This design was run with modified .lib files in place of the original ASAP7 PDK's. Gate delays, capacitances and power were changed (see the excerpt below), so these are not the results of the original ASAP7. The PDK's .lef, .gds and wire RC files are unchanged.

[src/rtl/ring_arb_pkg.sv]
// Shared types and helpers for the ring arbiter.
// Provides the FSM state enum and the ring wrap-increment used for handoff.
package ring_arb_pkg;

    typedef enum logic {
        IDLE  = 1'b0,
        GRANT = 1'b1
    } state_t;

    // Next index around the ring: i -> i+1, n-1 -> 0.
    function automatic int unsigned wrap_inc(
        input int unsigned i,
        input int unsigned n
    );
        return (i == n - 1) ? 0 : i + 1;
    endfunction

endpackage

[src/rtl/ring_arbiter_if.sv]
// Request/grant bundle between requesters (master) and the arbiter (slave).
// Ports: en, req[N], done toward the arbiter; gnt[N], gnt_id, gnt_valid, timeout back.
interface ring_arbiter_if #(
    parameter int N = 7
) ();
    localparam int W = $clog2(N);

    logic         en;
    logic [N-1:0] req;
    logic         done;
    logic [N-1:0] gnt;
    logic [W-1:0] gnt_id;
    logic         gnt_valid;
    logic         timeout;

    modport master (
        output en, req, done,
        input  gnt, gnt_id, gnt_valid, timeout
    );

    modport slave (
        input  en, req, done,
        output gnt, gnt_id, gnt_valid, timeout
    );
endinterface

[src/rtl/ring_arbiter_rr_pick.sv]
// Combinational round-robin pick: first set req bit scanning from ptr upward.
// Ports: req[N], ptr[W] in; found, idx[W] out.
module rr_pick #(
    parameter int N = 7,
    localparam int W = $clog2(N)
) (
    input  logic [N-1:0] req,
    input  logic [W-1:0] ptr,
    output logic         found,
    output logic [W-1:0] idx
);
    localparam logic [W:0] NV = (W+1)'(N);

    logic [2*N-1:0] dbl;
    logic [W-1:0]   off;
    logic [W:0]     sum;

    // Rotating the doubled vector puts ptr at bit 0, so the wrap is free.
    assign dbl = {req, req} >> ptr;

    always_comb begin
        found = 1'b0;
        off   = '0;
        for (int k = N - 1; k >= 0; k--) begin
            if (dbl[k]) begin
                found = 1'b1;
                off   = W'(k);
            end
        end
    end

    assign sum = {1'b0, ptr} + {1'b0, off};
    assign idx = (sum >= NV) ? W'(sum - NV) : W'(sum);
endmodule

[src/rtl/ring_arbiter.sv]
// Round-robin arbiter with a hold limit; one registered one-hot grant at a time.
// Ports: clock, reset (sync, active-high), bus (ring_arbiter_if.slave).
module ring_arbiter
    import ring_arb_pkg::*;
#(
    parameter int N       = 7,
    parameter int MAXHOLD = 8,
    localparam int W      = $clog2(N)
) (
    input  logic          clock,
    input  logic          reset,
    ring_arbiter_if.slave bus
);
    localparam int CW = (MAXHOLD < 2) ? 1 : $clog2(MAXHOLD);

    state_t         state;
    logic [W-1:0]   ptr;
    logic [CW-1:0]  cnt;
    logic [W-1:0]   ptr_next;
    logic [W-1:0]   pick_ptr;
    logic           found;
    logic [W-1:0]   idx;
    logic           limit;
    logic           rel;

    assign limit    = (MAXHOLD > 0) && (cnt == CW'(MAXHOLD - 1));
    assign rel      = (state == GRANT) && (bus.done || limit);
    assign ptr_next = W'(wrap_inc(32'(bus.gnt_id), unsigned'(N)));

    // A releasing grant searches from the successor, an idle one from ptr.
    assign pick_ptr = (state == GRANT) ? ptr_next : ptr;

    rr_pick #(.N(N)) u_pick (
        .req   (bus.req),
        .ptr   (pick_ptr),
        .found (found),
        .idx   (idx)
    );

    always_ff @(posedge clock) begin
        if (reset) begin
            state         <= IDLE;
            ptr           <= '0;
            cnt           <= '0;
            bus.gnt       <= '0;
            bus.gnt_id    <= '0;
            bus.gnt_valid <= 1'b0;
            bus.timeout   <= 1'b0;
        end else if (!bus.en) begin
            bus.timeout   <= 1'b0;
        end else begin
            bus.timeout   <= 1'b0;
            unique case (state)
                IDLE: begin
                    if (found) begin
                        state         <= GRANT;
                        bus.gnt       <= {{(N-1){1'b0}}, 1'b1} << idx;
                        bus.gnt_id    <= idx;
                        bus.gnt_valid <= 1'b1;
                        cnt           <= '0;
                    end
                end
                GRANT: begin
                    if (rel) begin
                        ptr         <= ptr_next;
                        cnt         <= '0;
                        // done beats the limit when both land together
                        bus.timeout <= !bus.done;
                        if (found) begin
                            bus.gnt    <= {{(N-1){1'b0}}, 1'b1} << idx;
                            bus.gnt_id <= idx;
                        end else begin
                            state         <= IDLE;
                            bus.gnt       <= '0;
                            bus.gnt_valid <= 1'b0;
                        end
                    end else begin
                        cnt <= cnt + 1'b1;
                    end
                end
                default: state <= IDLE;
            endcase
        end
    end
endmodule

[src/flat_wrapper.sv]
// flat-port wrapper written by rule: the top's interface ports become plain ports
module ring_arbiter_flat import ring_arb_pkg::*;
#(
    parameter int N       = 7,
    parameter int MAXHOLD = 8,
    localparam int W      = $clog2(N)
)
  (clock, reset, bus_en, bus_req, bus_done, bus_gnt, bus_gnt_id, bus_gnt_valid, bus_timeout);
  ring_arbiter_if #(.N(N)) bus_i ();
  input  logic clock;
  input  logic reset;
  input wire logic [$bits(bus_i.en)-1:0] bus_en;
  input wire logic [$bits(bus_i.req)-1:0] bus_req;
  input wire logic [$bits(bus_i.done)-1:0] bus_done;
  output wire logic [$bits(bus_i.gnt)-1:0] bus_gnt;
  output wire logic [$bits(bus_i.gnt_id)-1:0] bus_gnt_id;
  output wire logic [$bits(bus_i.gnt_valid)-1:0] bus_gnt_valid;
  output wire logic [$bits(bus_i.timeout)-1:0] bus_timeout;
  assign bus_i.en = bus_en;
  assign bus_i.req = bus_req;
  assign bus_i.done = bus_done;
  assign bus_gnt = bus_i.gnt;
  assign bus_gnt_id = bus_i.gnt_id;
  assign bus_gnt_valid = bus_i.gnt_valid;
  assign bus_timeout = bus_i.timeout;
  ring_arbiter #(.N(N), .MAXHOLD(MAXHOLD)) u_core (.clock(clock), .reset(reset), .bus(bus_i));
endmodule
[config.mk]
export PLATFORM = asap7
export DESIGN_NAME = ring_arbiter_flat
export DESIGN_NICKNAME = d
export VERILOG_FILES = /design/src/rtl/ring_arb_pkg.sv /design/src/rtl/ring_arbiter_if.sv /design/src/rtl/ring_arbiter_rr_pick.sv /design/src/rtl/ring_arbiter.sv /design/src/flat_wrapper.sv
export SDC_FILE = /design/constraint.sdc
export NUM_CORES = 1
export LEC_CHECK = 0
export ABC_AREA = 0
export BC_NLDM_LIB_FILES = /design/modified/asap7sc7p5t_AO_RVT_FF_nldm_211120.lib /design/modified/asap7sc7p5t_INVBUF_RVT_FF_nldm_220122.lib /design/modified/asap7sc7p5t_OA_RVT_FF_nldm_211120.lib /design/modified/asap7sc7p5t_SIMPLE_RVT_FF_nldm_211120.lib /design/modified/asap7sc7p5t_SEQ_RVT_FF_nldm_220123.lib
export BUFFER_PORTS_ARGS = -buffer_cell BUFx2_ASAP7_75t_R
export CAP_MARGIN = 20
export CORE_ASPECT_RATIO = 2
export CORE_UTILIZATION = 65
export CORNER = BC
export CTS_BUF_LIST = BUFx4_ASAP7_75t_R BUFx8_ASAP7_75t_R
export DETAILED_ROUTE_END_ITERATION = 12
export PLACE_DENSITY = 0.89
export RECOVER_POWER = 100
export SYNTH_ARGS = -nofsm -noshare
export SYNTH_HDL_FRONTEND = slang
export SYNTH_HIERARCHICAL = 1
export SYNTH_MINIMUM_KEEP_SIZE = 0
export SYNTH_SLANG_ARGS = --single-unit
[constraint.sdc]
# times in ps, capacitances in fF
create_clock -name clock -period 600 [get_ports clock]
set_clock_uncertainty 5 [all_clocks]
set_input_delay 60 -clock clock [delete_from_list [all_inputs] [get_ports clock]]
set_output_delay 60 -clock clock [all_outputs]
set_load 1 [all_outputs]
[asap7_excerpts/config.mk]
# Excerpt of asap7/config.mk
# The design's config.mk overrides what is set with ?=.
export DONT_USE_CELLS          = *x1p*_ASAP7* *xp*_ASAP7*
export DONT_USE_CELLS          += SDF* ICG*
export MIN_ROUTING_LAYER       ?= M2
export MIN_CLK_ROUTING_LAYER   ?= M4
export MAX_ROUTING_LAYER       ?= M7
[asap7_excerpts/tech.lef]
# Excerpt of asap7/lef/asap7_tech_1x_201209.lef
LAYER M1
  TYPE ROUTING ;
  DIRECTION VERTICAL ;
  PITCH 0.036 ;
  WIDTH 0.018 ;
END M1
LAYER M2
  TYPE ROUTING ;
  DIRECTION HORIZONTAL ;
  WIDTH 0.018 ;
  PITCH 0.045 0.036 ;
END M2
LAYER M3
  TYPE ROUTING ;
  DIRECTION VERTICAL ;
  PITCH 0.036 ;
  WIDTH 0.018 ;
END M3
LAYER M4
  TYPE ROUTING ;
  DIRECTION HORIZONTAL ;
  PITCH 0.048 ;
  WIDTH 0.024 ;
END M4
LAYER M5
  TYPE ROUTING ;
  DIRECTION VERTICAL ;
  PITCH 0.048 ;
  WIDTH 0.024 ;
END M5
LAYER M6
  TYPE ROUTING ;
  DIRECTION HORIZONTAL ;
  PITCH 0.064 ;
  WIDTH 0.032 ;
END M6
LAYER M7
  TYPE ROUTING ;
  DIRECTION VERTICAL ;
  PITCH 0.064 ;
  WIDTH 0.032 ;
  TYPE ROUTING ;
  DIRECTION VERTICAL ;
END M7
# Excerpt of asap7/lef/asap7sc7p5t_28_R_1x_220121a.lef
SITE asap7sc7p5t
  CLASS CORE ;
  SIZE 0.054 BY 0.270 ;
END asap7sc7p5t
[asap7_excerpts/setRC.tcl]
# Excerpt of asap7/setRC.tcl
# kohm/um and fF/um, for estimates until the routed wires are extracted.
set_layer_rc -layer M2 -resistance 4.62311E-02 -capacitance 1.84542E-01
set_layer_rc -layer M3 -resistance 3.63251E-02 -capacitance 1.53955E-01
set_layer_rc -layer M4 -resistance 2.03083E-02 -capacitance 1.89434E-01
set_layer_rc -layer M5 -resistance 1.93005E-02 -capacitance 1.71593E-01
set_layer_rc -layer M6 -resistance 1.18619E-02 -capacitance 1.76146E-01
set_layer_rc -layer M7 -resistance 1.25311E-02 -capacitance 1.47030E-01
set_wire_rc -signal -resistance 3.23151E-02 -capacitance 1.73323E-01
set_wire_rc -clock -resistance 5.13971E-02 -capacitance 1.44549E-01
[asap7_excerpts/modified/cells.lib]
/* Modified .lib (not the original ASAP7 values) */
/* An excerpt, not the whole library; the values are the modified ones that the flow read. It holds,
   for a selection of cell families, the type with the most instances after synthesis of the first
   run. Some cells of the worst setup path after layout of the first run are included. Delay tables
   are given for some arcs of that path, cut to the rows and columns near its slews and loads. Of an
   arc's conditions, only those that set its delay on the path are kept. The other tables are
   samples, cut to their first index points. All files have the units and conditions of the first.
   Other cells, attributes and tables are omitted. */
/* /design/modified/asap7sc7p5t_AO_RVT_FF_nldm_211120.lib (modified) */
library (asap7sc7p5t_AO_RVT_FF_nldm_211120) {
  delay_model : table_lookup;
  capacitive_load_unit (1,ff);
  leakage_power_unit : "1pW";
  time_unit : "1ps";
  voltage_unit : "1V";
  nom_voltage : 0.77;
  lu_table_template (delay_template_7x7_x1) {
    variable_1 : input_net_transition;
    variable_2 : total_output_net_capacitance;
  }
  power_lut_template (power_template_7x7_x1) {
    variable_1 : input_transition_time;
    variable_2 : total_output_net_capacitance;
  }
  cell (AO21x1_ASAP7_75t_R) {
    area : 0.08748;
    leakage_power () {
      value : 65.6121;
    }
    pin (Y) {
      direction : output;
      function : "(A1 * A2) + (B)";
      max_capacitance : 46.08;
      timing () {
        related_pin : "B";
        timing_sense : positive_unate;
        timing_type : combinational;
        when : "(!A1 * A2)";
        cell_rise (delay_template_7x7_x1) {
          index_1 ("5, 10, 20, 40");
          index_2 ("0.72, 1.44, 2.88");
          values ( \
            "6.92981, 8.36006, 10.9851", \
            "7.92731, 9.33873, 11.972", \
            "9.34871, 10.7893, 13.4488", \
            "11.2526, 12.6995, 15.3531" \
          );
        }
      }
      internal_power () {
        related_pin : "B";
        when : "(!A1 * !A2)";
        rise_power (power_template_7x7_x1) {
          index_1 ("5, 10, 20");
          index_2 ("0.72, 1.44");
          values ( \
            "0.231687, 0.242587", \
            "0.220563, 0.229531", \
            "0.214049, 0.222179" \
          );
        }
      }
    }
    pin (A1) {
      direction : input;
      capacitance : 0.551807;
      rise_capacitance : 0.551807;
      fall_capacitance : 0.544321;
    }
    pin (A2) {
      direction : input;
      capacitance : 0.564414;
      rise_capacitance : 0.564414;
      fall_capacitance : 0.564261;
    }
    pin (B) {
      direction : input;
      capacitance : 0.564672;
      rise_capacitance : 0.557868;
      fall_capacitance : 0.564672;
    }
  }
}
/* /design/modified/asap7sc7p5t_INVBUF_RVT_FF_nldm_220122.lib (modified) */
library (asap7sc7p5t_INVBUF_RVT_FF_nldm_211120) {
  lu_table_template (delay_template_7x7_x1) {
    variable_1 : input_net_transition;
    variable_2 : total_output_net_capacitance;
  }
  cell (BUFx2_ASAP7_75t_R) {
    area : 0.0729;
    leakage_power () {
      value : 60.0152;
    }
    pin (Y) {
      direction : output;
      function : "A";
      max_capacitance : 92.16;
      timing () {
        related_pin : "A";
        timing_sense : positive_unate;
        timing_type : combinational;
        cell_rise (delay_template_7x7_x1) {
          index_1 ("5, 10");
          index_2 ("1.44, 2.88, 5.76");
          values ( \
            "10.908, 12.8739, 16.3599", \
            "12.2188, 14.1796, 17.6677" \
          );
        }
      }
    }
    pin (A) {
      direction : input;
      capacitance : 0.623205;
      rise_capacitance : 0.623205;
      fall_capacitance : 0.622842;
    }
  }
  cell (INVx1_ASAP7_75t_R) {
    area : 0.04374;
    leakage_power () {
      value : 37.1825;
    }
    pin (Y) {
      direction : output;
      function : "!A";
      max_capacitance : 46.08;
      timing () {
        related_pin : "A";
        timing_sense : negative_unate;
        timing_type : combinational;
        cell_rise (delay_template_7x7_x1) {
          index_1 ("10, 20, 40, 80");
          index_2 ("2.88, 5.76, 11.52");
          values ( \
            "6.41998, 10.2958, 17.9874", \
            "8.19789, 12.0757, 19.743", \
            "10.9348, 15.6104, 23.3992", \
            "14.7191, 21.0137, 30.4437" \
          );
        }
      }
    }
    pin (A) {
      direction : input;
      capacitance : 0.587996;
      rise_capacitance : 0.587963;
      fall_capacitance : 0.587996;
    }
  }
}
/* /design/modified/asap7sc7p5t_OA_RVT_FF_nldm_211120.lib (modified) */
library (asap7sc7p5t_OA_RVT_FF_nldm_211120) {
  lu_table_template (delay_template_7x7_x1) {
    variable_1 : input_net_transition;
    variable_2 : total_output_net_capacitance;
  }
  power_lut_template (power_template_7x7_x1) {
    variable_1 : input_transition_time;
    variable_2 : total_output_net_capacitance;
  }
  cell (OA211x2_ASAP7_75t_R) {
    area : 0.11664;
    leakage_power () {
      value : 95.5869;
    }
    pin (Y) {
      direction : output;
      function : "(A1 * B * C) + (A2 * B * C)";
      max_capacitance : 92.16;
      internal_power () {
        related_pin : "C";
        when : "(!A1 * A2 * B)";
        rise_power (power_template_7x7_x1) {
          index_1 ("5, 10, 20");
          index_2 ("1.44, 2.88, 5.76");
          values ( \
            "0.237034, 0.24323, 0.252767", \
            "0.234835, 0.240822, 0.250442", \
            "0.232107, 0.237165, 0.240115" \
          );
        }
      }
    }
    pin (A1) {
      direction : input;
      capacitance : 0.411286;
      rise_capacitance : 0.407846;
      fall_capacitance : 0.411286;
    }
    pin (A2) {
      direction : input;
      capacitance : 0.433518;
      rise_capacitance : 0.433251;
      fall_capacitance : 0.433518;
    }
    pin (B) {
      direction : input;
      capacitance : 0.332133;
      rise_capacitance : 0.332133;
      fall_capacitance : 0.327021;
    }
    pin (C) {
      direction : input;
      capacitance : 0.339918;
      rise_capacitance : 0.339918;
      fall_capacitance : 0.333748;
    }
  }
  cell (OAI21x1_ASAP7_75t_R) {
    area : 0.11664;
    pin (Y) {
      direction : output;
      function : "(!A1 * !A2) + (!B)";
      max_capacitance : 46.08;
      timing () {
        related_pin : "A2";
        timing_sense : negative_unate;
        timing_type : combinational;
        cell_rise (delay_template_7x7_x1) {
          index_1 ("10, 20, 40");
          index_2 ("0.72, 1.44");
          values ( \
            "4.66238, 5.6718", \
            "5.62982, 6.78283", \
            "7.03289, 8.44089" \
          );
        }
      }
    }
    pin (A1) {
      direction : input;
      capacitance : 0.9418;
      rise_capacitance : 0.9418;
      fall_capacitance : 0.930939;
    }
    pin (A2) {
      direction : input;
      capacitance : 0.819979;
      rise_capacitance : 0.818984;
      fall_capacitance : 0.819979;
    }
    pin (B) {
      direction : input;
      capacitance : 1.04796;
      rise_capacitance : 1.04749;
      fall_capacitance : 1.04796;
    }
  }
}
/* /design/modified/asap7sc7p5t_SIMPLE_RVT_FF_nldm_211120.lib (modified) */
library (asap7sc7p5t_SIMPLE_RVT_FF_nldm_250407) {
  lu_table_template (delay_template_7x7) {
    variable_1 : input_net_transition;
    variable_2 : total_output_net_capacitance;
  }
  cell (AND2x2_ASAP7_75t_R) {
    area : 0.08748;
    cell_leakage_power : 57.5754;
    leakage_power () {
      value : 57.5754;
    }
    pin (Y) {
      direction : output;
      function : "(A * B)";
      max_capacitance : 92.16;
    }
    pin (A) {
      direction : input;
      capacitance : 0.661667;
      rise_capacitance : 0.661667;
      fall_capacitance : 0.648456;
    }
    pin (B) {
      direction : input;
      capacitance : 0.675103;
      rise_capacitance : 0.674083;
      fall_capacitance : 0.675103;
    }
  }
  cell (AND3x1_ASAP7_75t_R) {
    area : 0.08748;
    pin (Y) {
      direction : output;
      function : "(A * B * C)";
      max_capacitance : 46.08;
      timing () {
        related_pin : "C";
        timing_sense : positive_unate;
        timing_type : combinational;
        cell_rise (delay_template_7x7) {
          index_1 ("5, 10, 20");
          index_2 ("2.88, 5.76");
          values ( \
            "22.2562, 29.6154", \
            "22.8702, 30.2225", \
            "23.9919, 31.3578" \
          );
        }
      }
    }
    pin (A) {
      direction : input;
      capacitance : 0.764387;
      rise_capacitance : 0.763334;
      fall_capacitance : 0.764387;
    }
    pin (B) {
      direction : input;
      capacitance : 0.716563;
      rise_capacitance : 0.716563;
      fall_capacitance : 0.703493;
    }
    pin (C) {
      direction : input;
      capacitance : 0.755138;
      rise_capacitance : 0.755138;
      fall_capacitance : 0.741169;
    }
  }
  cell (FAx1_ASAP7_75t_R) {
    area : 0.20412;
    cell_leakage_power : 85.8037;
    leakage_power () {
      value : 85.8037;
    }
    pin (CON) {
      direction : output;
      function : "(!A * !B) + (!A * !CI) + (!B * !CI)";
      max_capacitance : 46.08;
    }
    pin (SN) {
      direction : output;
      function : "(A * B * !CI) + (A * !B * CI) + (!A * B * CI) + (!A * !B * !CI)";
      max_capacitance : 46.08;
      timing () {
        related_pin : "B";
        timing_sense : non_unate;
        timing_type : combinational;
        cell_fall (delay_template_7x7) {
          index_1 ("10, 20, 40");
          index_2 ("1.44, 2.88, 5.76");
          values ( \
            "21.2165, 31.619, 52.0696", \
            "22.9251, 33.3582, 53.8409", \
            "26.3911, 36.9697, 57.5062" \
          );
        }
      }
    }
    pin (A) {
      direction : input;
      capacitance : 1.98198;
      rise_capacitance : 1.98198;
      fall_capacitance : 1.98016;
    }
    pin (B) {
      direction : input;
      capacitance : 2.17472;
      rise_capacitance : 2.17155;
      fall_capacitance : 2.17472;
    }
    pin (CI) {
      direction : input;
      capacitance : 1.60175;
      rise_capacitance : 1.59957;
      fall_capacitance : 1.60175;
    }
  }
  cell (NAND2x1_ASAP7_75t_R) {
    area : 0.08748;
    cell_leakage_power : 81.7855;
    leakage_power () {
      value : 81.7855;
    }
    pin (Y) {
      direction : output;
      function : "(!A) + (!B)";
      max_capacitance : 46.08;
    }
    pin (A) {
      direction : input;
      capacitance : 0.895553;
      rise_capacitance : 0.895553;
      fall_capacitance : 0.867607;
    }
    pin (B) {
      direction : input;
      capacitance : 0.896856;
      rise_capacitance : 0.89552;
      fall_capacitance : 0.896856;
    }
  }
  cell (NAND3x1_ASAP7_75t_R) {
    area : 0.16038;
    pin (Y) {
      direction : output;
      function : "(!A) + (!B) + (!C)";
      max_capacitance : 46.08;
      timing () {
        related_pin : "C";
        timing_sense : negative_unate;
        timing_type : combinational;
        cell_rise (delay_template_7x7) {
          index_1 ("5, 10");
          index_2 ("0.72, 1.44");
          values ( \
            "8.05335, 9.56835", \
            "9.25155, 10.7733" \
          );
        }
      }
    }
    pin (A) {
      direction : input;
      capacitance : 1.17916;
      rise_capacitance : 1.1755;
      fall_capacitance : 1.17916;
    }
    pin (B) {
      direction : input;
      capacitance : 1.14703;
      rise_capacitance : 1.14703;
      fall_capacitance : 1.10978;
    }
    pin (C) {
      direction : input;
      capacitance : 1.10673;
      rise_capacitance : 1.10673;
      fall_capacitance : 1.06548;
    }
  }
  cell (NOR2x1_ASAP7_75t_R) {
    area : 0.08748;
    cell_leakage_power : 33.9459;
    leakage_power () {
      value : 33.9459;
    }
    pin (Y) {
      direction : output;
      function : "(!A * !B)";
      max_capacitance : 46.08;
      timing () {
        related_pin : "B";
        timing_sense : negative_unate;
        timing_type : combinational;
        cell_fall (delay_template_7x7) {
          index_1 ("10, 20");
          index_2 ("0.72, 1.44");
          values ( \
            "4.75281, 6.07845", \
            "5.90289, 7.65576" \
          );
        }
      }
    }
    pin (A) {
      direction : input;
      capacitance : 1.24196;
      rise_capacitance : 1.20013;
      fall_capacitance : 1.24196;
    }
    pin (B) {
      direction : input;
      capacitance : 1.25878;
      rise_capacitance : 1.25878;
      fall_capacitance : 1.25654;
    }
  }
  cell (OR3x1_ASAP7_75t_R) {
    area : 0.08748;
    pin (Y) {
      direction : output;
      function : "(A) + (B) + (C)";
      max_capacitance : 46.08;
      timing () {
        related_pin : "B";
        timing_sense : positive_unate;
        timing_type : combinational;
        cell_rise (delay_template_7x7) {
          index_1 ("5, 10");
          index_2 ("0.72, 1.44");
          values ( \
            "9.8371, 11.793", \
            "11.2193, 13.1772" \
          );
        }
      }
    }
    pin (A) {
      direction : input;
      capacitance : 0.509882;
      rise_capacitance : 0.509882;
      fall_capacitance : 0.508924;
    }
    pin (B) {
      direction : input;
      capacitance : 0.478286;
      rise_capacitance : 0.469139;
      fall_capacitance : 0.478286;
    }
    pin (C) {
      direction : input;
      capacitance : 0.504089;
      rise_capacitance : 0.493867;
      fall_capacitance : 0.504089;
    }
  }
  cell (OR4x1_ASAP7_75t_R) {
    area : 0.10206;
    cell_leakage_power : 60.7782;
    leakage_power () {
      value : 60.7782;
    }
    pin (Y) {
      direction : output;
      function : "(A) + (B) + (C) + (D)";
      max_capacitance : 46.08;
    }
    pin (A) {
      direction : input;
      capacitance : 0.512405;
      rise_capacitance : 0.512405;
      fall_capacitance : 0.511196;
    }
    pin (B) {
      direction : input;
      capacitance : 0.478643;
      rise_capacitance : 0.469672;
      fall_capacitance : 0.478643;
    }
    pin (C) {
      direction : input;
      capacitance : 0.477621;
      rise_capacitance : 0.467739;
      fall_capacitance : 0.477621;
    }
    pin (D) {
      direction : input;
      capacitance : 0.491746;
      rise_capacitance : 0.481003;
      fall_capacitance : 0.491746;
    }
  }
  cell (XOR2x1_ASAP7_75t_R) {
    area : 0.17496;
    cell_leakage_power : 113.016;
    leakage_power () {
      value : 113.016;
    }
    pin (Y) {
      direction : output;
      function : "(A * !B) + (!A * B)";
      max_capacitance : 46.08;
      timing () {
        related_pin : "B";
        timing_sense : positive_unate;
        timing_type : combinational;
        when : "!A";
        cell_rise (delay_template_7x7) {
          index_1 ("5, 10");
          index_2 ("2.88, 5.76");
          values ( \
            "14.7006, 20.2128", \
            "15.7119, 21.2801" \
          );
        }
      }
    }
    pin (A) {
      direction : input;
      capacitance : 1.29234;
      rise_capacitance : 1.29234;
      fall_capacitance : 1.28265;
    }
    pin (B) {
      direction : input;
      capacitance : 1.28966;
      rise_capacitance : 1.28966;
      fall_capacitance : 1.243;
    }
  }
}
/* /design/modified/asap7sc7p5t_SEQ_RVT_FF_nldm_220123.lib (modified) */
library (asap7sc7p5t_SEQ_RVT_FF_nldm_220123) {
  lu_table_template (delay_template_7x7) {
    variable_1 : input_net_transition;
    variable_2 : total_output_net_capacitance;
  }
  power_lut_template (passive_power_template_7x1) {
    variable_1 : input_transition_time;
  }
  cell (DFFHQNx1_ASAP7_75t_R) {
    area : 0.2916;
    leakage_power () {
      value : 100.968;
    }
    pin (QN) {
      direction : output;
      function : "IQN";
      max_capacitance : 46.08;
      timing () {
        related_pin : "CLK";
        timing_sense : non_unate;
        timing_type : rising_edge;
        cell_fall (delay_template_7x7) {
          index_1 ("10, 20, 40");
          index_2 ("2.88, 5.76, 11.52");
          values ( \
            "27.1499, 32.731, 42.0316", \
            "28.8571, 34.4401, 43.7598", \
            "31.3266, 36.9095, 46.2227" \
          );
        }
      }
    }
    pin (CLK) {
      direction : input;
      capacitance : 0.485469;
      rise_capacitance : 0.481228;
      fall_capacitance : 0.485469;
      internal_power () {
        when : "(!D * !QN)";
        fall_power (passive_power_template_7x1) {
          index_1 ("5, 10");
          values ( \
            "0.744537, 0.738527" \
          );
        }
      }
    }
    pin (D) {
      direction : input;
      capacitance : 0.577855;
      rise_capacitance : 0.577855;
      fall_capacitance : 0.575908;
    }
    ff (IQN,IQNN) {
      clocked_on : "CLK";
      next_state : "!D";
    }
  }
}
The following results are with the modified .lib, not the original.
-- Yosys cells after proc, flatten, opt, wreduce, memory -nomap -nowiden
Index checks and enable logic that the tools add are counted.
- bits in latches: 0
- memory bits (read-only): 0
- memories kept: 0
- flip-flop bits (word level): 19
- bits of input ports: 11
- memory bits (writable): 0
- logic and storage cells: 65
- div/mod/pow operators: 0
- multiply operators: 0
- reductions and logical operators: 9
- shift operators: 2
- multiplexer cells: 34
- add/sub/neg operators: 4
- bitwise logic cells: 3
- $lt $le $gt $ge: 1
- equal/unequal tests: 5
- operators by type and width (kind ; number):
    3-bit two-way mux ; 14
    7-bit two-way mux ; 3
    7-bit one-hot mux with 2 select lines ; 1
    14-bit by 3-bit >> shifter with 7-bit output ; 1
    1-bit two-way mux ; 12
    3-bit one-hot mux with 2 select lines ; 2
    1-bit by 3-bit << shifter with 7-bit output, first input constant ; 1
    3-bit by 1-bit adder with 3-bit output, second input constant ; 2
    3-bit equality test, second input constant ; 2
    3-bit AND reduction ; 2
    3-bit by 3-bit adder with 4-bit output ; 1
    4-bit by 3-bit greater-or-equal comparator with 1-bit output, second input constant ; 1
    2-bit inequality test, second input constant ; 2
    1-bit one-hot mux with 2 select lines ; 2
    2-bit AND reduction ; 2
    4-bit AND reduction ; 1
    4-bit OR reduction ; 1
    1-bit NOT ; 3
    3-bit subtractor, second input constant ; 1
    2-bit by 1-bit inequality test with 1-bit output, second input constant ; 1
    1-bit logical AND ; 1
    1-bit zero test ; 1
    1-bit logical OR ; 1

-- Longest topological paths before layout
Gate-level depths: netlist of the first run.
- word-level depth: 18
- depth in mapped cells: 22
- gate-level depth less buffers: 20

-- Modules after synthesis
Netlist of the first run, hierarchy kept.
- by module, submodules not included (module ; instances ; cells each ; area each (sq um)):
    ring_arbiter ; 1 ; 122 ; 14.624
    rr_pick ; 1 ; 110 ; 11.416

-- Worst setup path after synthesis of the first run
Ideal clock, no wire load.
- kind: reg2reg
- from: register, netlist name u_core/bus.gnt_id[1]
- to: register, netlist name u_core/bus.gnt[2]
- arrival time: 311.1 ps
- required time: 585.5 ps
- buffers on the path: 1
- cell stages (with the launch flop): 22
- library setup time: 9.5 ps
- slack: 274.4 ps
- cell sequence: DFFHQNx1 INVx1 AND3x1 AO21x1 OA21x2 BUFx6f AND2x4 AOI21x1 OR4x1 AND4x1 AND3x2 NOR3x1 FAx1 FAx1 AND2x2 NAND3x1 AND4x1 AO21x1 XOR2x1 INVx1 OR4x1 OAI21x1
- longest elaborated chain between the ends: 18
- elaborated cells on any way between the ends: 30
- RTL lines (what ; RTL line ; source):
    3-bit by 1-bit adder with 3-bit output or 3-bit equality test (tied branches) ; ring_arb_pkg.sv:15 ; return (i == n - 1) ? 0 : i + 1;
    3-bit two-way mux (*) ; ring_arb_pkg.sv:15 ;
    3-bit two-way mux (*) ; ring_arbiter.sv:31 ; assign pick_ptr = (state == GRANT) ? ptr_next : ptr;
    via u_core.pick_ptr[1] ; ring_arbiter.sv:20 ; logic [W-1:0] pick_ptr;
    14-bit by 3-bit >> shifter with 7-bit output ; ring_arbiter_rr_pick.sv:19 ; assign dbl = {req, req} >> ptr;
    3-bit two-way mux (7 in a row) ; ring_arbiter_rr_pick.sv:25 ; if (dbl[k]) begin
    3-bit by 3-bit adder with 4-bit output (*) ; ring_arbiter_rr_pick.sv:32 ; assign sum = {1'b0, ptr} + {1'b0, off};
    4-bit by 3-bit greater-or-equal comparator with 1-bit output or 3-bit subtractor (tied branches) ; ring_arbiter_rr_pick.sv:33 ; assign idx = (sum >= NV) ? W'(sum - NV) : W'(sum);
    3-bit two-way mux (*) ; ring_arbiter_rr_pick.sv:33 ;
    via u_core.idx[1] ; ring_arbiter.sv:22 ; logic [W-1:0] idx;
    1-bit by 3-bit << shifter with 7-bit output (*) ; ring_arbiter.sv:57, ring_arbiter.sv:70 ;
    7-bit two-way mux ; ring_arbiter.sv:69 ; if (found) begin
    7-bit two-way mux ; ring_arbiter.sv:64 ; if (rel) begin
    7-bit one-hot mux with 2 select lines (*) ; ring_arbiter.sv:53 ; unique case (state)
Mark *: on every way through the listed nets, which the timed path passes. The rest lies on a longest branch. The select of a mux whose other input is x is not followed.
A chain may end at the register's enable or synchronous reset.

-- Final worst setup path of the first run
- from: register, netlist name u_core/bus.gnt_id[1]
- to: register, netlist name u_core/bus.gnt[3]
- longest elaborated chain between the ends: 18
- elaborated cells on any way between the ends: 30
- RTL lines (what ; RTL line):
    3-bit equality test (*) ; ring_arb_pkg.sv:15
    3-bit two-way mux (*) ; ring_arb_pkg.sv:15
    3-bit two-way mux (*) ; ring_arbiter.sv:31
    via u_core.pick_ptr[0] ; ring_arbiter.sv:20
    14-bit by 3-bit >> shifter with 7-bit output ; ring_arbiter_rr_pick.sv:19
    3-bit two-way mux (7 in a row) ; ring_arbiter_rr_pick.sv:25
    3-bit by 3-bit adder with 4-bit output (*) ; ring_arbiter_rr_pick.sv:32
    4-bit by 3-bit greater-or-equal comparator with 1-bit output or 3-bit subtractor (tied branches) ; ring_arbiter_rr_pick.sv:33
    3-bit two-way mux (*) ; ring_arbiter_rr_pick.sv:33
    via u_core.idx[1] ; ring_arbiter.sv:22
    1-bit by 3-bit << shifter with 7-bit output (*) ; ring_arbiter.sv:57, ring_arbiter.sv:70
    7-bit two-way mux ; ring_arbiter.sv:69
    7-bit two-way mux ; ring_arbiter.sv:64
    7-bit one-hot mux with 2 select lines (*) ; ring_arbiter.sv:53
Marks and branches as above.

-- The excerpt's cells in the synthesized netlist of the first run
- cells by type (cell ; number ; area (sq um)):
    INVx1 ; 33 ; 1.443
    DFFHQNx1 ; 19 ; 5.540
    AO21x1 ; 19 ; 1.662
    NAND2x1 ; 19 ; 1.662
    OA211x2 ; 16 ; 1.866
    BUFx2 ; 11 ; 0.802
    NOR2x1 ; 10 ; 0.875
    OAI21x1 ; 9 ; 1.050
    OR4x1 ; 9 ; 0.919
    AND2x2 ; 9 ; 0.787
    AND3x1 ; 7 ; 0.612
    OR3x1 ; 5 ; 0.437
    FAx1 ; 2 ; 0.408
    XOR2x1 ; 1 ; 0.175
    NAND3x1 ; 1 ; 0.160
    types not in the excerpt (23) ; 62 ; 7.640
    all cells ; 232 ; 26.040

-- Worst setup path after layout of the first run, arc by arc
With extracted wires. A load is pins plus wire; the timer also models wire resistance, so a delay can differ from the table's value at that load.
- kind: reg2reg
- launch clock arrival: 31.9 ps
- arcs (cell ; arc ; transitions ; input wire delay (ps) ; input slew (ps) ; output load (fF) ; cell delay (ps)):
    DFFHQNx1 ; CLK to QN ; rise to fall ; 0.0 ; 13.0 ; 3.47 ; 28.6
    INVx1 ; A to Y ; fall to rise ; 0.4 ; 17.9 ; 3.19 ; 8.2
    AO21x1 ; A2 to Y ; rise to rise ; 0.1 ; 11.7 ; 2.61 ; 13.1
    NOR2x1 ; B to Y ; rise to fall ; 0.2 ; 12.7 ; 0.65 ; 4.9
    AO21x1 ; B to Y ; fall to fall ; 0.0 ; 10.2 ; 15.07 ; 32.5
    INVx1 ; A to Y ; fall to rise ; 2.7 ; 56.1 ; 7.50 ; 20.1
    AND2x2 ; A to Y ; rise to rise ; 0.7 ; 29.0 ; 1.83 ; 17.6
    AND2x2 ; B to Y ; rise to rise ; 0.1 ; 9.1 ; 0.82 ; 13.5
    OR3x1 ; B to Y ; rise to rise ; 0.1 ; 6.0 ; 1.31 ; 11.6
    AND3x1 ; C to Y ; rise to rise ; 0.2 ; 9.8 ; 3.12 ; 23.4
    NOR3x1 ; B to Y ; rise to fall ; 0.1 ; 21.3 ; 2.34 ; 11.5
    FAx1 ; B to CON ; fall to rise ; 0.2 ; 13.8 ; 2.23 ; 14.7
    FAx1 ; B to SN ; rise to fall ; 0.1 ; 25.0 ; 2.34 ; 30.1
    AND2x2 ; B to Y ; fall to fall ; 0.1 ; 29.0 ; 2.19 ; 20.3
    NAND3x1 ; C to Y ; fall to rise ; 0.2 ; 9.3 ; 0.82 ; 9.3
    AND4x1 ; A to Y ; rise to rise ; 0.1 ; 11.1 ; 1.36 ; 21.2
    AO21x1 ; B to Y ; rise to rise ; 0.1 ; 13.1 ; 1.43 ; 9.7
    XOR2x1 ; B to Y ; rise to rise ; 0.1 ; 8.0 ; 3.17 ; 15.8
    INVx1 ; A to Y ; rise to fall ; 0.3 ; 19.8 ; 2.96 ; 7.3
    OR4x1 ; B to Y ; fall to fall ; 0.2 ; 9.7 ; 1.12 ; 24.6
    OAI21x1 ; A2 to Y ; fall to rise ; 0.1 ; 11.6 ; 0.71 ; 4.8
- arrival time: 381.0 ps
- required time: 623.5 ps
- slack: 242.5 ps

The following results are with the modified .lib, not the original.
==> key figures, run 1 <==
Detailed routing
  • DRT antenna net count: 0
  • DRT iter0 DRCs: 43
  • WL per Instance: 1.56 µm
  • Drt first pass iters: 2
  • Drt drc: 0
  • Via Count: between 2000 and 2500
  • Via density: about 6.6
  • WL final: 478 µm

STA
  • Pin slew with the least headroom to its limit: roughly 66 ps
  • Hold slack: 23.9 ps
  • Tcrit/Tclk final: roughly three fifths
  • Worst slew margin: roughly four fifths
  • Slew Limit Fails: 0
  • Final hold vios: 0
  • Final min period: around 360 ps
  • Max frequency: about 2800 MHz
  • Setup repair after global routing missed its margin: no
  • Setup TNS: 0 ps
  • Setup Viol. Count Final: 0

Setup path
  • Crit-path max cell delay: between 30 and 40 ps
  • Crit end category: flip-flop
  • CP max stage cell: AO21x1
  • Required time of the critical path: 623 ps
  • CP Cell Sequence: INVx1, AO21x1, NOR2x1, AO21x1, INVx1, AND2x2, AND2x2, OR3x1, AND3x1, NOR3x1, FAx1, FAx1, AND2x2, NAND3x1, AND4x1, AO21x1, XOR2x1, INVx1, OR4x1, OAI21x1
  • Kind of start point of the critical path: flip-flop
  • Family with the most delay on the worst path: simple AND/OR/NAND/NOR gates
  • Worst EP arrival: between 300 and 400 ps
  • Buf+Inv Stages, Crit Path: 3
  • Critical path class: reg -> reg
  • Worst-path fanout max: 19

Die
  • Die Wd: 6.48 µm
  • Core area: 38.3 µm²
  • DIE HEIGHT: ~11 µm
  • I/O Pins: 23
  • Die Area: a little over 70 µm²
  • Rows: 32
  • Starting Density: 68.1%

Clock network
  • Post_cts resized: 0
  • CTS Buf Count: 3
  • Post-CTS Setup Inserts: 0
  • CTS tree: built
  • Clock Sinks: 19
  • Hold-fix buffers, CTS: 0
  • Clock Tree Root: BUFx4
  • Clock latency on the worst-skew pair: ~33 ps
  • Worst-path clk slew: 13 ps
  • H-tree depth: 1
  • Max clock buf depth: 2

Layout
  • # diodes: 0
  • Proportion of layout cells with a drive suffix above 1: around a third
  • # fillers: 217
  • Layout area overhead: 8.90%
  • Nets@finish: between 200 and 300

Synth
  • Asr flop ratio synth: 0%
  • Synth warnings: 34
  • Top-count cell post-synth: INVx1
  • Synthesized Nets: between 200 and 250
  • Ys flop type: DFFHQNx1
  • #FFs+latches synth: 19
  • Distinct cells, synth: 38
  • Cell taking the most area after synthesis: DFFHQNx1
  • Post-synthesis sequential area ratio: a little over a fifth
  • Avg Cell Area, Syn: 0.112 µm²
  • Post-Syn Area: roughly 26 µm²
  • Synth top area share: roughly a fifth
  • Top cells by area, synth: DFFHQNx1, OA211x2, AO21x1
  • Most frequent cells after synthesis: INVx1, AO21x1, DFFHQNx1, NAND2x1, OA211x2
  • Synth Instances: ~230

Global route
  • First-pass GRT wire length: approximately 770 µm
  • Gr usage total: roughly 8.2%
  • Largest net degree at the start of global routing: 28
  • Congestion Overflow GR: 0
  • Vias in the first global route: 1867

Power
  • Worst IR drop on VDD: about 0.0027 V
  • Power density over cell area: between 8000 and 9000 nW/µm²
  • P_leak: between 10 and 15 nW

Hold path
  • Hold WC Path Type: reg -> reg

Status
  • Outcome: finished, final reports clean

Place
  • DP HPWL: between 400 and 500 µm
  • Buffers added on ports: 22
  • Routability cong.: approximately 0.56

Run
  • Max-cap violations: 0
==> layout by cell type, fill, tap and decap left out, types with 2 or more instances in the layout <==
cell,instances
INVx1,35
OR3x4,4
AO21x1,20
BUFx4,3
AOI21x1,7
BUFx2,22
AOI22x1,3
AND4x1,5
AO32x1,2
OR3x1,6
OAI21x1,9
OA211x2,16
AOI211x1,3
NOR3x1,2
OR4x1,9
NAND2x2,2
NOR2x1,10
AO21x2,2
DFFHQNx1,19
NAND2x1,19
FAx1,2
AND2x2,10
OA21x2,13
AND3x1,8
AO22x1,3
==> metal layers <==
metal / vias to the layer above / global-route usage, % / wire length (µm)
M1: 828 / - / -
M2: 1079 / 12.2 / 134
M3: 90 / 21.6 / 299
M4: 25 / 0.952 / 19
M5: 0 / 3.82 / 24
M6: 0 / 0 / 0
M7: - / 0 / 0
==> worst paths after layout <==
kind,from,endpoint,slack [ps],cells past startpoint
setup / recovery,u_core/bus.gnt_id[1]$_SDFFE_PP0P_,u_core/bus.gnt[3]$_SDFFE_PP0P_,242,20
hold / removal,u_core/cnt[2]$_SDFFE_PP0P_,u_core/cnt[2]$_SDFFE_PP0P_,24,2
setup reg to reg,u_core/bus.gnt_id[1]$_SDFFE_PP0P_,u_core/bus.gnt[3]$_SDFFE_PP0P_,242,20
hold reg to reg,u_core/cnt[2]$_SDFFE_PP0P_,u_core/cnt[2]$_SDFFE_PP0P_,24,2
==> power breakdown <==
part,internal (mW),switching [mW],total [mW]
combinational,0.0741,0.0636,0.138
sequential,0.0578,0.00440,0.0622
clock,0.0206,0.0143,0.0348
==> sequential cells by signal, summed over array words and instances (netlist names) <==
signal,cells
u_core/state,1
u_core/bus.gnt_id,3
u_core/bus.timeout,1
u_core/bus.gnt,7
u_core/ptr,3
u_core/cnt,3
u_core/bus.gnt_valid,1
==> cells by family (layout without fill, tap and decap cells) <==
| logic type | count (synthesis) | after routing | share of synthesized area [%] |
|---|---|---|---|
| buffers and inverters | 50 | 61 | 11.3 |
| and+or+nand+nor | 79 | 79 | 29.8 |
| DFF | 19 | 19 | 21.3 |
| adders and majority gates | 2 | 2 | 1.57 |
| xor gates and xnor gates | 2 | 2 | 1.29 |
| AOI/OAI and AO/OA | 80 | 80 | 34.8 |
==> tightest hold or removal path, delay by kind of cell (launching register included) <==
kind	cells	cell delay, ps
flip-flops	1	23
AO/OA/AOI/OAI	1	11
buffers and inverters	1	2
==> final cells by class <==
cell class	count	area, µm²	area share (%)
Tap cell	64	1.87	6.58
Clock inverter	1	0.0437	0.154
Timing Repair Buffer	22	1.60	5.66
Inverter	35	1.55	5.45
Multi-Input combinational cell	163	17.5	61.5
Clock buffer	3	0.306	1.08
Sequential cell	19	5.54	19.5
==> stage by stage <==
step / setup WS, ps / util, % / cells / power (mW) / instance area, µm²
finish: 242 / 74.1 / 307 / 0.235 / 28.4
global route: 232 / 74.1 / 307 / 0.241 / 28.4
CTS: 249 / 74.4 / 307 / 0.236 / 28.5
detailed placement: 247 / 73.5 / 303 / 0.202 / 28.1
global placement: 254 / 73.5 / 303 / 0.201 / 28.1
floorplan: 274 / - / 232 / 0.192 / 26.0
No activity file was read; power rests on OpenSTA's default activity.
==> run 2: changes to the inputs <==
- ABC_AREA: 0 -> 1
- CORE_UTILIZATION: 65 -> 61
- PLACE_DENSITY: 0.89 -> 0.84
- clock period: 600 -> 370 ps (I/O delays scaled with it)
The following results are with the modified .lib, not the original.
==> run 2 against run 1 <==
Flip-flop and latch count stayed put. Via count increased by 1.4%. Core utilization fell by 5.5 points. Critical path depth grew 5. Power up 63%. Wire length is 6.3% lower. Combinational power increased by 64%. Global-route usage is 1.0 points lower. Non-clock buffer count did not move. Synthesized cell count increased by 22%. Worst setup slack got worse by 190 ps. Clock power grew 74%. Critical path type unchanged. Critical endpoint is now u_core/bus.gnt[2]$_SDFFE_PP0P_. Highest routed layer unchanged.
==> key figures, run 2 <==
Status
  • Outcome: finished, final reports clean

Setup path
  • Required time of the critical path: between 300 and 400 ps
  • Critical path class: reg -> reg
  • Setup slack, reg-to-reg: 52 ps
  • Most used cell, CP: INVx1
  • Worst-path fanout max: 17
  • Kind of start point of the critical path: flip-flop
  • Crit-path max cell delay: 45 ps
  • Worst EP arrival: approximately 340 ps
  • Crit end category: flip-flop
  • CP max stage cell: AO21x1

Clock network
  • CTS tree: built
  • Max clock buf depth: 2
  • Worst-path clk slew: about 15 ps
  • Post_cts resized: 0
  • Post-CTS Setup Inserts: 0
  • Hold-fix buffers, CTS: 0
  • Clock Sinks: 19
  • CTS Buf Count: 3
  • H-tree depth: 1
  • Clock Tree Root: BUFx4
  • Clock latency on the worst-skew pair: ~33 ps

Global route
  • Gr usage total: under 10%
  • Congestion Overflow GR: 0
  • Vias in the first global route: 2073
  • Largest net degree at the start of global routing: 18
  • First-pass GRT wire length: slightly above 800 µm

Synth
  • Synth Instances: around 280
  • Post-synthesis sequential area ratio: a little under a fifth
  • Largest family of logic cells by synthesized area: compound AO/OA/AOI/OAI gates
  • Top cells by area, synth: OAI21x1, DFFHQNx1, NOR2x1
  • Synthesized Nets: approximately 300
  • Top-count cell post-synth: INVx1
  • Synth top area share: 24.3%
  • Distinct cells, synth: 27
  • XOR/XNOR Fraction of Synth Area: less than 1%
  • Adder-Cell Fraction of Synth Area: 1.37%
  • Compound-Gate Fraction of Synth Area: around 36%
  • Asr flop ratio synth: 0%
  • Ys flop type: DFFHQNx1
  • Avg Cell Area, Syn: ~0.10 µm²
  • Most frequent cells after synthesis: INVx1, OAI21x1, NOR2x1, NAND2x1, DFFHQNx1
  • #FFs+latches synth: 19
  • Post-Syn Area: 29.7 µm²
  • Post-synthesis simple-gate area fraction: about 27%
  • Synth warnings: 34
  • Cell taking the most area after synthesis: OAI21x1

STA
  • Final min period: ~320 ps
  • Setup TNS: 0 ps
  • Tcrit/Tclk final: between 80% and 90%
  • Final hold vios: 0
  • Worst slew margin: between 60% and 70%
  • Slew Limit Fails: 0
  • Max frequency: roughly 3100 MHz
  • Setup repair after global routing missed its margin: no
  • Setup Viol. Count Final: 0
  • Pin slew with the least headroom to its limit: between 90 and 100 ps

Layout
  • Layout area overhead: 9.12%
  • Most common cell after layout, fill and taps aside: INVx1
  • Proportion of layout cells with a drive suffix above 1: between 15 and 20%
  • Most frequent cells in the layout: INVx1, OAI21x1, NOR2x1
  • Nets@finish: around 320
  • # diodes: 0
  • Design area: 32.4 µm²
  • Max FFs per register: 7
  • Top reg by flops: u_core/bus.gnt

Die
  • Die Wd: between 6 and 7 µm
  • I/O Pins: 23
  • Die Area: ~80 µm²
  • Core area: 47.2 µm²
  • Starting Density: ~63%
  • Rows: 36
  • DIE HEIGHT: approximately 12 µm

Power
  • P_leak: about 15 nW
  • Worst IR drop on VDD: 0.00431 V
  • Power density over cell area: 11800 nW/µm²

Detailed routing
  • DRT antenna net count: 0
  • Drt drc: 0
  • Via Count: 2051
  • M4 routed WL: ~30 µm
  • DRT iter0 DRCs: 60
  • Drt first pass iters: 2
  • M3 routed WL: around 240 µm
  • Via density: ~5.5
  • WL per Instance: roughly 1.2 µm
  • WL final: between 400 and 500 µm
  • WL M2: 170 µm

Place
  • DP HPWL: about 390 µm
  • Routability cong.: 0.518
  • Dpl cell area: about 32 µm²
  • Buffers added on ports: 22

Run
  • Max-cap violations: 0

Hold path
  • Hold WC Path Type: in -> reg
## run 2: changes by cell type after synthesis, sizes merged, moves of 8 or more
| cell | previous run | this run |
|---|---|---|
| OA21 | 13 | 5 |
| NAND2 | 21 | 33 |
| OA211 | 16 | 0 |
| OR4 | 9 | 1 |
| OR3 | 11 | 0 |
| AND3 | 8 | 0 |
| AND2 | 10 | 1 |
| BUF | 15 | 7 |
| AO21 | 22 | 11 |
| NOR2 | 10 | 41 |
| INV | 35 | 80 |
| OAI21 | 9 | 62 |
## run 2: cells by family after synthesis
group	count (synthesis)
and+or+nand+nor	82
DFF	19
AOI/OAI and AO/OA	93
adders and majority gates	2
buffers and inverters	87
xor gates and xnor gates	1
## run 2: where the power goes
part / switching, mW / internal (mW)
registers: 0.00476 / 0.0905
logic: 0.137 / 0.0893
clock network: 0.0261 / 0.0346
## run 2: final timing paths
path         cells past startpoint                              start                                end
max                             25          u_core/state$_SDFFE_PP0P_     u_core/bus.gnt[2]$_SDFFE_PP0P_
min reg2reg                      3  u_core/bus.gnt_valid$_SDFFE_PP0P_  u_core/bus.gnt_valid$_SDFFE_PP0P_
min                              2                           bus_done      u_core/bus.timeout$_SDFF_PP0_
max reg2reg                     25          u_core/state$_SDFFE_PP0P_     u_core/bus.gnt[2]$_SDFFE_PP0P_
## run 2: worst max-delay path, delay by kind of cell (launching register included)
family	cells	cell delay (ps)
AOI/OAI and AO/OA	7	83
buffers and inverters	8	81
and+or+nand+nor	8	64
adders and majority gates	2	40
DFF	1	36
## run 2: per-layer routing
layer | share of wire (%) | vias up | GRT usage [%]
M1 | - | 903 | -
M2 | 38 | 1067 | 16.0
M3 | 52 | 68 | 15.5
M4 | 6.7 | 13 | 1.50
M5 | 2.7 | 0 | 1.51
M6 | 0 | 0 | 0
M7 | 0 | - | 0
## run 2: cell type report
cell class,count,area (µm²)
Inverter,80,3.67
Clock inverter,1,0.0875
Multi-Input combinational cell,178,19.1
Tap cell,72,2.10
Clock buffer,3,0.306
Sequential cell,19,5.54
Timing Repair Buffer,22,1.60
Fill cell,275,14.8
## run 2: metrics by stage
stage          hold slack (ps)  power, mW  cells  util (%)  worst slack (ps)
5_1_grt                   7.62      0.397    375      68.7              36.1
2_1_floorplan             17.4      0.311    284         -               124
3_5_place_dp              18.5      0.328    371      68.3              76.3
3_3_place_gp              18.0      0.325    371      68.3              82.0
4_1_cts                   7.66      0.387    375      69.2              74.0
6_report                  7.80      0.382    375      68.7              51.9
==> run 3: changes to the inputs <==
- CORE_ASPECT_RATIO: 2 -> 1.75
The following results are with the modified .lib, not the original.
==> run 3 against run 2 <==
Die area is 0.71% lower. Cell count is 1.6% lower. Highest routed layer unchanged. Largest power group unchanged. Core utilization is 0.43 points higher. Maximum frequency is 1.9% lower.
==> key figures, run 3 (same netlist as run 2, synthesis figures left out) <==
Global route
  • Gr usage total: under 10%
  • Vias in the first global route: between 2000 and 2500
  • Congestion Overflow GR: 0
  • Largest net degree at the start of global routing: 18
  • First-pass GRT wire length: ~840 µm

Power
  • Sw Ratio: between 40% and 50%
  • Clk network pwr share: between 10% and 20%
  • Power density over cell area: 11900 nW/µm²
  • Reg power frac: approximately 25%
  • Comb power frac: about three fifths
  • P_sw: ~0.17 mW
  • P_leak: about 15 nW
  • P_int: ~0.21 mW
  • Worst IR drop on VDD: roughly 0.004 V

STA
  • Final hold vios: 0
  • Tcrit/Tclk final: between 80 and 90%
  • Setup repair after global routing missed its margin: no
  • Slew Limit Fails: 0
  • Setup TNS: 0 ps
  • Worst slew margin: about two thirds
  • Setup Viol. Count Final: 0
  • Final min period: between 300 and 400 ps
  • Pin slew with the least headroom to its limit: 101 ps
  • Max frequency: a little over 3000 MHz

Layout
  • Most frequent cells in the layout: INVx1, OAI21x1, NOR2x1
  • Nets@finish: roughly 320
  • Layout area overhead: 8.48%
  • Sequential Area: 5.54 µm²
  • # diodes: 0
  • Final Util: between 60 and 70%
  • Area of the multi-input gates: roughly 19 µm²
  • Top reg by flops: u_core/bus.gnt
  • Most common cell after layout, fill and taps aside: INVx1
  • Proportion of layout cells with a drive suffix above 1: between 10% and 20%
  • # fillers: between 200 and 300
  • Max FFs per register: 7

Hold path
  • Worst Hold Path EP: u_core/bus.timeout$_SDFF_PP0_
  • Worst Hold Launch: bus_done
  • Hold WC Path Type: in -> reg
  • Worst hold path stage count: 2

Detailed routing
  • WL per Instance: 1.34 µm
  • Via density: around 5.7
  • DRT antenna net count: 0
  • WL final: just under 500 µm
  • Drt drc: 0
  • Via Count: 2108
  • DRT iter0 DRCs: 16
  • Drt first pass iters: 2

Setup path
  • Critical R2R Launch: u_core/state$_SDFFE_PP0P_
  • R2R cell count: 25
  • Setup slack, reg-to-reg: around 46 ps
  • Reg2reg end: u_core/bus.gnt[2]$_SDFFE_PP0P_
  • Kind of start point of the critical path: flip-flop
  • Critical path class: reg -> reg
  • Worst EP arrival: ~350 ps
  • Required time of the critical path: 394 ps
  • Crit end category: flip-flop
  • Worst-path fanout max: 17

Die
  • I/O Pins: 23
  • Die Area: around 82 µm²
  • DIE HEIGHT: approximately 11 µm
  • Core area: ~47 µm²
  • Die Wd: about 7.3 µm
  • Starting Density: a little under two thirds
  • Rows: 33

Clock network
  • Clock Tree Root: BUFx4
  • Post_cts resized: 0
  • Hold-fix buffers, CTS: 0
  • Max clock buf depth: 2
  • Worst-path clk slew: 14 ps
  • CTS Buf Count: 3
  • Clock latency on the worst-skew pair: 33 ps
  • H-tree depth: 1
  • CTS tree: built
  • Post-CTS Setup Inserts: 0
  • Clock Sinks: 19

Run
  • Max-cap violations: 0

Place
  • Routability cong.: about 0.52
  • DP HPWL: approximately 410 µm
  • Buffers added on ports: 22

Status
  • Outcome: finished, final reports clean
-- run 3: how the worst max path moves through the flow --
stage                                      start                              to
2_1_floorplan  u_core/bus.gnt_id[1]$_SDFFE_PP0P_  u_core/bus.gnt[2]$_SDFFE_PP0P_
3_3_place_gp   u_core/bus.gnt_id[1]$_SDFFE_PP0P_  u_core/bus.gnt[6]$_SDFFE_PP0P_
3_5_place_dp   u_core/bus.gnt_id[1]$_SDFFE_PP0P_  u_core/bus.gnt[2]$_SDFFE_PP0P_
4_1_cts        u_core/bus.gnt_id[1]$_SDFFE_PP0P_  u_core/bus.gnt[2]$_SDFFE_PP0P_
5_1_grt                u_core/state$_SDFFE_PP0P_  u_core/bus.gnt[2]$_SDFFE_PP0P_
6_report               u_core/state$_SDFFE_PP0P_  u_core/bus.gnt[2]$_SDFFE_PP0P_
-- run 3: critical path: stages, from the launching register on --
cell and delay, ps:
DFFHQNx1 36, INVx1 14, NOR2x1 6, AO21x1 45, INVx1 30, NOR2x1 11, OAI21x1 5, INVx1 5
OA21x2 10, NOR2x1 5, INVx1 3, OAI21x1 5, NAND3x1 13, INVx1 9, FAx1 14, FAx1 27
INVx1 11, NOR3x1 8, OAI21x1 5, OAI21x1 8, INVx1 7, NOR2x1 7, NAND2x1 8, NOR2x1 6
OAI21x1 6, INVx2 2
-- run 3: power by group through the flow --
stage	logic, mW	clock network, mW	registers (mW)
6_report	0.229	0.0589	0.0952
5_1_grt	0.240	0.0624	0.0955
4_1_cts	0.232	0.0602	0.0955
3_5_place_dp	0.230	0	0.0981
3_3_place_gp	0.229	0	0.0979
2_1_floorplan	0.214	0	0.0968
-- run 3: final cells by class --
class	count	area share, %
clock buffers	3	0.949
clock inverters	1	0.226
inverters	80	11.4
multi-input cells	178	59.3
flip-flops and latches	19	17.2
well taps	66	5.97
repair buffers	22	4.97
-- run 3: per-layer routing --
metal	track usage (%)	wire, µm
M7	0	0
M4	1.57	23
M6	0	0
M3	20.6	300
M2	12.8	156
M5	2.80	15
-- run 3: per-stage QoR --
step	std cells	setup WS [ps]	hold WS, ps	total power, mW	cell area (µm²)
after floorplan	284	124	17.4	0.311	29.7
after global placement	365	82.4	18.1	0.326	32.1
after detailed placement	365	75.6	18.1	0.328	32.1
after CTS	369	72.4	7.64	0.388	32.5
after global routing	369	36.5	6.62	0.398	32.3
final	369	45.8	7.56	0.383	32.3
